$ cat src/rtl/edlo_pkg.sv
// Shared definitions for the op sequencer: NOP encoding, FSM states and
// default program-word field widths.
package edlo_pkg;

  localparam logic [3:0] OP_NOP        = 4'h0;
  localparam int         DEF_INST_BITS = 4;
  localparam int         DEF_ADDR_BITS = 4;

  typedef enum logic [1:0] {
    ST_IDLE,
    ST_ISSUE,
    ST_SETTLE,
    ST_FINISH
  } state_t;

endpackage

$ cat src/rtl/edlo_prog_buffer.sv
// Program buffer: DEPTH words written in order at index count, read
// combinationally by the replay pointer.
module edlo_prog_buffer #(
  parameter int DEPTH = 8,
  parameter int WIDTH = 8
) (
  input  logic                       clk,
  input  logic                       rst_n,
  input  logic                       we,
  input  logic [WIDTH-1:0]           wdata,
  input  logic                       clear,
  input  logic [$clog2(DEPTH)-1:0]   raddr,
  output logic [WIDTH-1:0]           rdata,
  output logic [$clog2(DEPTH):0]     count
);

  localparam int PW = $clog2(DEPTH);
  localparam int CW = PW + 1;

  logic [WIDTH-1:0] mem [DEPTH];

  // Contents are not reset; only the fill level is.
  always_ff @(posedge clk) begin
    if (we) mem[count[PW-1:0]] <= wdata;
  end

  always_ff @(posedge clk or negedge rst_n) begin
    if (!rst_n)     count <= '0;
    else if (clear) count <= '0;
    else if (we)    count <= count + CW'(1);
  end

  assign rdata = mem[raddr];

endmodule

$ cat src/rtl/edlo_op_sequencer.sv
// Replays a host-loaded program of {inst, addr} words to the ALU/memory
// controller, with settle cycles per op and a whole-program repeat count.
module edlo_op_sequencer
  import edlo_pkg::*;
#(
  parameter int DEPTH       = 8,
  parameter int ADDR_BITS   = DEF_ADDR_BITS,
  parameter int INST_BITS   = DEF_INST_BITS,
  parameter int SETTLE      = 1,
  parameter int REPEAT_BITS = 4
) (
  input  logic                         clk,
  input  logic                         rst_n,
  input  logic                         load_valid,
  input  logic [INST_BITS+ADDR_BITS-1:0] load_data,
  output logic                         load_ready,
  input  logic                         clear,
  input  logic                         start,
  input  logic [REPEAT_BITS-1:0]       repeat_cnt,
  input  logic                         abort,
  output logic [INST_BITS-1:0]         inst_out,
  output logic [ADDR_BITS-1:0]         addr_out,
  output logic                         issue,
  output logic                         busy,
  output logic                         done,
  output logic [$clog2(DEPTH):0]       count
);

  localparam int PW = $clog2(DEPTH);
  localparam int CW = PW + 1;
  localparam int WW = INST_BITS + ADDR_BITS;
  localparam int SW = (SETTLE > 1) ? $clog2(SETTLE) : 1;

  state_t                 state, state_nxt;
  logic [PW-1:0]          pc, pc_nxt;
  logic [REPEAT_BITS-1:0] passes, passes_nxt;
  logic [SW-1:0]          scnt, scnt_nxt;
  logic [WW-1:0]          rd_word;
  logic                   buf_we, buf_clr, slot_end, last;
  logic [CW-1:0]          cnt_nxt;
  logic [INST_BITS-1:0]   inst_nxt;
  logic [ADDR_BITS-1:0]   addr_nxt;
  logic                   issue_nxt, busy_nxt, done_nxt, ready_nxt;

  edlo_prog_buffer #(
    .DEPTH (DEPTH),
    .WIDTH (WW)
  ) u_buf (
    .clk   (clk),
    .rst_n (rst_n),
    .we    (buf_we),
    .wdata (load_data),
    .clear (buf_clr),
    .raddr (pc),
    .rdata (rd_word),
    .count (count)
  );

  always_ff @(posedge clk or negedge rst_n) begin
    if (!rst_n) begin
      state      <= ST_IDLE;
      pc         <= '0;
      passes     <= '0;
      scnt       <= '0;
      inst_out   <= INST_BITS'(OP_NOP);
      addr_out   <= '0;
      issue      <= 1'b0;
      busy       <= 1'b0;
      done       <= 1'b0;
      load_ready <= 1'b1;
    end else begin
      state      <= state_nxt;
      pc         <= pc_nxt;
      passes     <= passes_nxt;
      scnt       <= scnt_nxt;
      inst_out   <= inst_nxt;
      addr_out   <= addr_nxt;
      issue      <= issue_nxt;
      busy       <= busy_nxt;
      done       <= done_nxt;
      load_ready <= ready_nxt;
    end
  end

  always_comb begin
    state_nxt  = state;
    pc_nxt     = pc;
    passes_nxt = passes;
    scnt_nxt   = scnt;
    buf_we     = 1'b0;
    buf_clr    = 1'b0;
    slot_end   = 1'b0;
    cnt_nxt    = count;
    done_nxt   = 1'b0;
    last       = ({1'b0, pc} == count - CW'(1));

    case (state)
      ST_IDLE: begin
        // start outranks clear and load in the same cycle
        if (start) begin
          if (count != '0) begin
            state_nxt  = ST_ISSUE;
            pc_nxt     = '0;
            passes_nxt = repeat_cnt;
          end else begin
            done_nxt = 1'b1;
          end
        end else if (clear) begin
          buf_clr = 1'b1;
          cnt_nxt = '0;
        end else if (load_valid && load_ready) begin
          buf_we  = 1'b1;
          cnt_nxt = count + CW'(1);
        end
      end
      ST_ISSUE: begin
        if (SETTLE == 0) begin
          slot_end = 1'b1;
        end else begin
          state_nxt = ST_SETTLE;
          scnt_nxt  = '0;
        end
      end
      ST_SETTLE: begin
        if (scnt == SW'(SETTLE - 1)) slot_end = 1'b1;
        else                         scnt_nxt = scnt + SW'(1);
      end
      ST_FINISH: begin
        state_nxt = ST_IDLE;
        done_nxt  = 1'b1;
      end
      default: state_nxt = ST_IDLE;
    endcase

    if (slot_end) begin
      if (!last) begin
        pc_nxt    = pc + PW'(1);
        state_nxt = ST_ISSUE;
      end else if (passes != '0) begin
        passes_nxt = passes - REPEAT_BITS'(1);
        pc_nxt     = '0;
        state_nxt  = ST_ISSUE;
      end else begin
        state_nxt = ST_FINISH;
      end
    end

    // abort overrides every transition above, including the finish pulse
    if (state != ST_IDLE && abort) begin
      state_nxt = ST_IDLE;
      done_nxt  = 1'b0;
    end

    issue_nxt = (state == ST_ISSUE) && !abort;
    inst_nxt  = issue_nxt ? rd_word[WW-1:ADDR_BITS] : INST_BITS'(OP_NOP);
    addr_nxt  = issue_nxt ? rd_word[ADDR_BITS-1:0] : '0;
    busy_nxt  = (state_nxt != ST_IDLE);
    ready_nxt = (state_nxt == ST_IDLE) && (cnt_nxt < CW'(DEPTH));
  end

endmodule

$ cat config.mk
export PLATFORM = asap7
export DESIGN_NAME = edlo_op_sequencer
export DESIGN_NICKNAME = d
export VERILOG_FILES = /design/src/rtl/edlo_pkg.sv /design/src/rtl/edlo_prog_buffer.sv /design/src/rtl/edlo_op_sequencer.sv
export SDC_FILE = /design/constraint.sdc
export NUM_CORES = 1
export LEC_CHECK = 0
export ABC_AREA = 1
export BUFFER_PORTS_ARGS = -buffer_cell BUFx4_ASAP7_75t_R
export CAP_MARGIN = 15
export CORE_UTILIZATION = 45
export CORNER = BC
export DETAILED_ROUTE_END_ITERATION = 10
export SLEW_MARGIN = 20
export SYNTH_ARGS = -nofsm -noshare
export SYNTH_HDL_FRONTEND = slang
export SYNTH_SLANG_ARGS = --single-unit
$ cat constraint.sdc
# times in ps, capacitances in fF
create_clock -name clk -period 260 [get_ports clk]
set_input_delay 26 -clock clk [delete_from_list [all_inputs] [get_ports clk]]
set_output_delay 26 -clock clk [all_outputs]
set_load 1 [all_outputs]
==> flow_summary.ini <==
[timing]
fin_setup_tns_ps = 0
rsz0062_at_grt = no
drv_slew = 0
max_freq_mhz = 4070
hold_violations = 0
slew-limit-headroom = 0.748
tightest_slew_ps = 80.6
finalSetupViolCount = 0
clock_skew_ps = 3.15
finalCritPeriodShare = 0.946
finalCriticalPeriod_ps = 246

[synthesis]
syn_area_per_cell_um2 = 0.133
async_reset_ff_frac = 0.281
synth_area_um2 = 65.1
yosysUniqueCellTypes = 30
synth_top_area_frac = 0.287
syn_inst = 488
synth_top_area_cell = DFFHQNx1
ys_ff_latch = 89
yosys_most_used_dff = DFFHQNx1
ys_seq_area_frac = 0.432
synth_area_leaders = DFFHQNx1 (29%), DFFASRHQNx1 (15%), AO21x1 (11%)
synth_warnings = 1

[setup_path]
startpoint_type = flop
cp_slowest_cell = DFFASRHQNx1
path_common_cell = BUFx3
cp.arrival_ps = 220
setup.worst_path.end_class = primary output
crit_family = buffers and inverters
crit_required_ps = 234
cp_cell_sequence = BUFx3, INVx1, BUFx3, BUFx4
path_class = reg2out
critical_path_peak_fanout = 19
path_buf_inv = 4
startpoint = u_buf.count[2]
slowest_delay_ps = 62
r2r_start = u_buf.count[1]

[place]
gp_congestion = 0.534
io_buffers = 33
dp_hpwl_um = 851

[floorplan]
fp-row-count = 44
io_pins = 34
die_area_um2 = 197
die_w_um = 14.0
start_util = 0.457
die_y_um = 14.0
core_um2 = 142

[clock_network]
numCtsBuffers = 9
clockBufferDepth = 2
worstSkewPairLatency_ps = 49
post_cts_resized = 0
cts.htree.levels = 3
clock-root-buffer = BUFx4
numClockSinks = 89
clk_pin_slew_ps = 20
cts_tree = built

[grt]
grt_util_all_layers = 0.0802
use_m3 = 0.147
grt_pass1_wl_um = 1990
grt-ovfl-total = 0
first_global_vias = 4091
m2_usage = 0.196
grt_max_degree = 35
gr-usage-m4 = 0.0220
grt-busiest-layer = M2

[route]
final_antenna_net_count = 0
wirelength_um = 1220
first_pass_iters = 2
drc = 0
avgViaCountPerCell = 6.74
wl_per_cell_um = 1.89
vias = 4335
wl_m3_um = 547
dr_wl_m4_um = 100
wl_m2_um = 532
drt_iter0_drc = 101

[finish]
num_antenna_cells = 0
layout_common_cells = AO21x1 (85), NAND2x1 (65), OA21x2 (65)
nets = 568
area_growth_pct = 12.7
final_common_cell = AO21x1
drive_above_1_share = 0.308

[power]
ir_drop_mv = 5.53
leakage_nw = 44.7
finalPower_mw = 2.02
pwr_density_cell_mw_per_mm2 = 27500

[run_status]
status = finished, final reports clean

[worst_hold_path]
hold_class = in2reg
min-delay-start = repeat_cnt[2]

[run]
maxCapViolCount = 0
==> registers in the layout, indices dropped and copies added (netlist names) <==
signal,count
u_buf.mem,64
addr_out,4
inst_out,4
passes,4
u_buf.count,4
pc,3
state,2
busy,1
done,1
issue,1
load_ready,1
==> worst paths after layout <==
kind / to / depth (start not counted) / slack [ps]
max: count[2] / 4 / 14
min: passes[2] / 3 / 6
max reg2reg: passes[1] / 8 / 43
min reg2reg: u_buf.mem[4][5] / 1 / 35
max in group asynchronous: load_ready / 3 / 205
min in group asynchronous: passes[2] / 3 / 15
==> Yosys cell counts, types with 2 or more instances <==
cell type / instances
NAND3x2: 2
NOR3x1: 2
AO32x1: 2
AO21x1: 85
BUFx4f: 2
BUFx3: 6
BUFx2: 17
INVx1: 41
OA21x2: 65
AND2x4: 2
AOI21x1: 7
NAND2x1: 65
DFFASRHQNx1: 25
BUFx6f: 2
AND3x1: 6
AND4x1: 16
NAND2x2: 5
OAI21x1: 11
AND2x2: 5
NOR2x2: 13
XOR2x2: 5
DFFHQNx1: 64
NOR2x1: 33
==> worst reg2reg max path: cells and delay by family (launching register included) <==
| kind | cells | stage delay [ps] |
|---|---|---|
| simple gates | 5 | 87 |
| flops | 1 | 68 |
| compound gates | 2 | 36 |
| buf+inv | 1 | 14 |
==> final cells by class <==
| type | count | area, um^2 |
|---|---|---|
| Sequential cell | 89 | 28.1 |
| Fill cell | 768 | 69.1 |
| Timing Repair Buffer | 54 | 5.12 |
| Multi-Input combinational cell | 328 | 32.7 |
| Clock buffer | 13 | 1.57 |
| Clock inverter | 3 | 0.262 |
| Inverter | 43 | 1.92 |
| Tie cell | 25 | 1.09 |
| Tap cell | 88 | 2.57 |
==> metrics by stage <==
step           worst slack [ps]  cell area, um^2  std cells  hold WS, ps  utilization
6_report                   14.0             73.4        643         5.90        0.515
5_1_grt                    10.6             73.4        643         4.06        0.515
4_1_cts                    17.0             73.3        642        0.271        0.515
3_5_place_dp               41.1             70.8        617         34.9        0.497
3_3_place_gp               44.8             70.8        617         34.2        0.497
2_1_floorplan              49.1             66.1        512        0.208            -
==> metal layers <==
layer,up-vias,share of wire
M1,1714,-
M5,0,0.030
M7,-,0
M6,0,0
M4,32,0.082
M3,197,0.45
M2,2392,0.44
==> where the power goes <==
part / switching, mW / total [mW] / internal [mW]
clock: 0.180 / 0.336 / 0.156
sequential: 0.0847 / 0.725 / 0.641
combinational: 0.477 / 0.956 / 0.479
total: 0.742 / 2.02 / 1.28
==> cells by family after synthesis <==
logic type / after synthesis / share of synthesized area
AND/OR/NAND/NOR: 151 / 0.233
XOR/XNOR: 6 / 0.0148
flip-flops: 89 / 0.432
AO/OA/AOI/OAI: 171 / 0.254
other: 1 / 0.000672
buffers and inverters: 70 / 0.0647
==> repair_timing <==
item | 4_1_cts | 5_1_grt
endpoints found under the hold margin | 60 | 1
hold buffers | 9 | 1
setup buffers | 0 | 0
(Power assumes the default switching activity.)
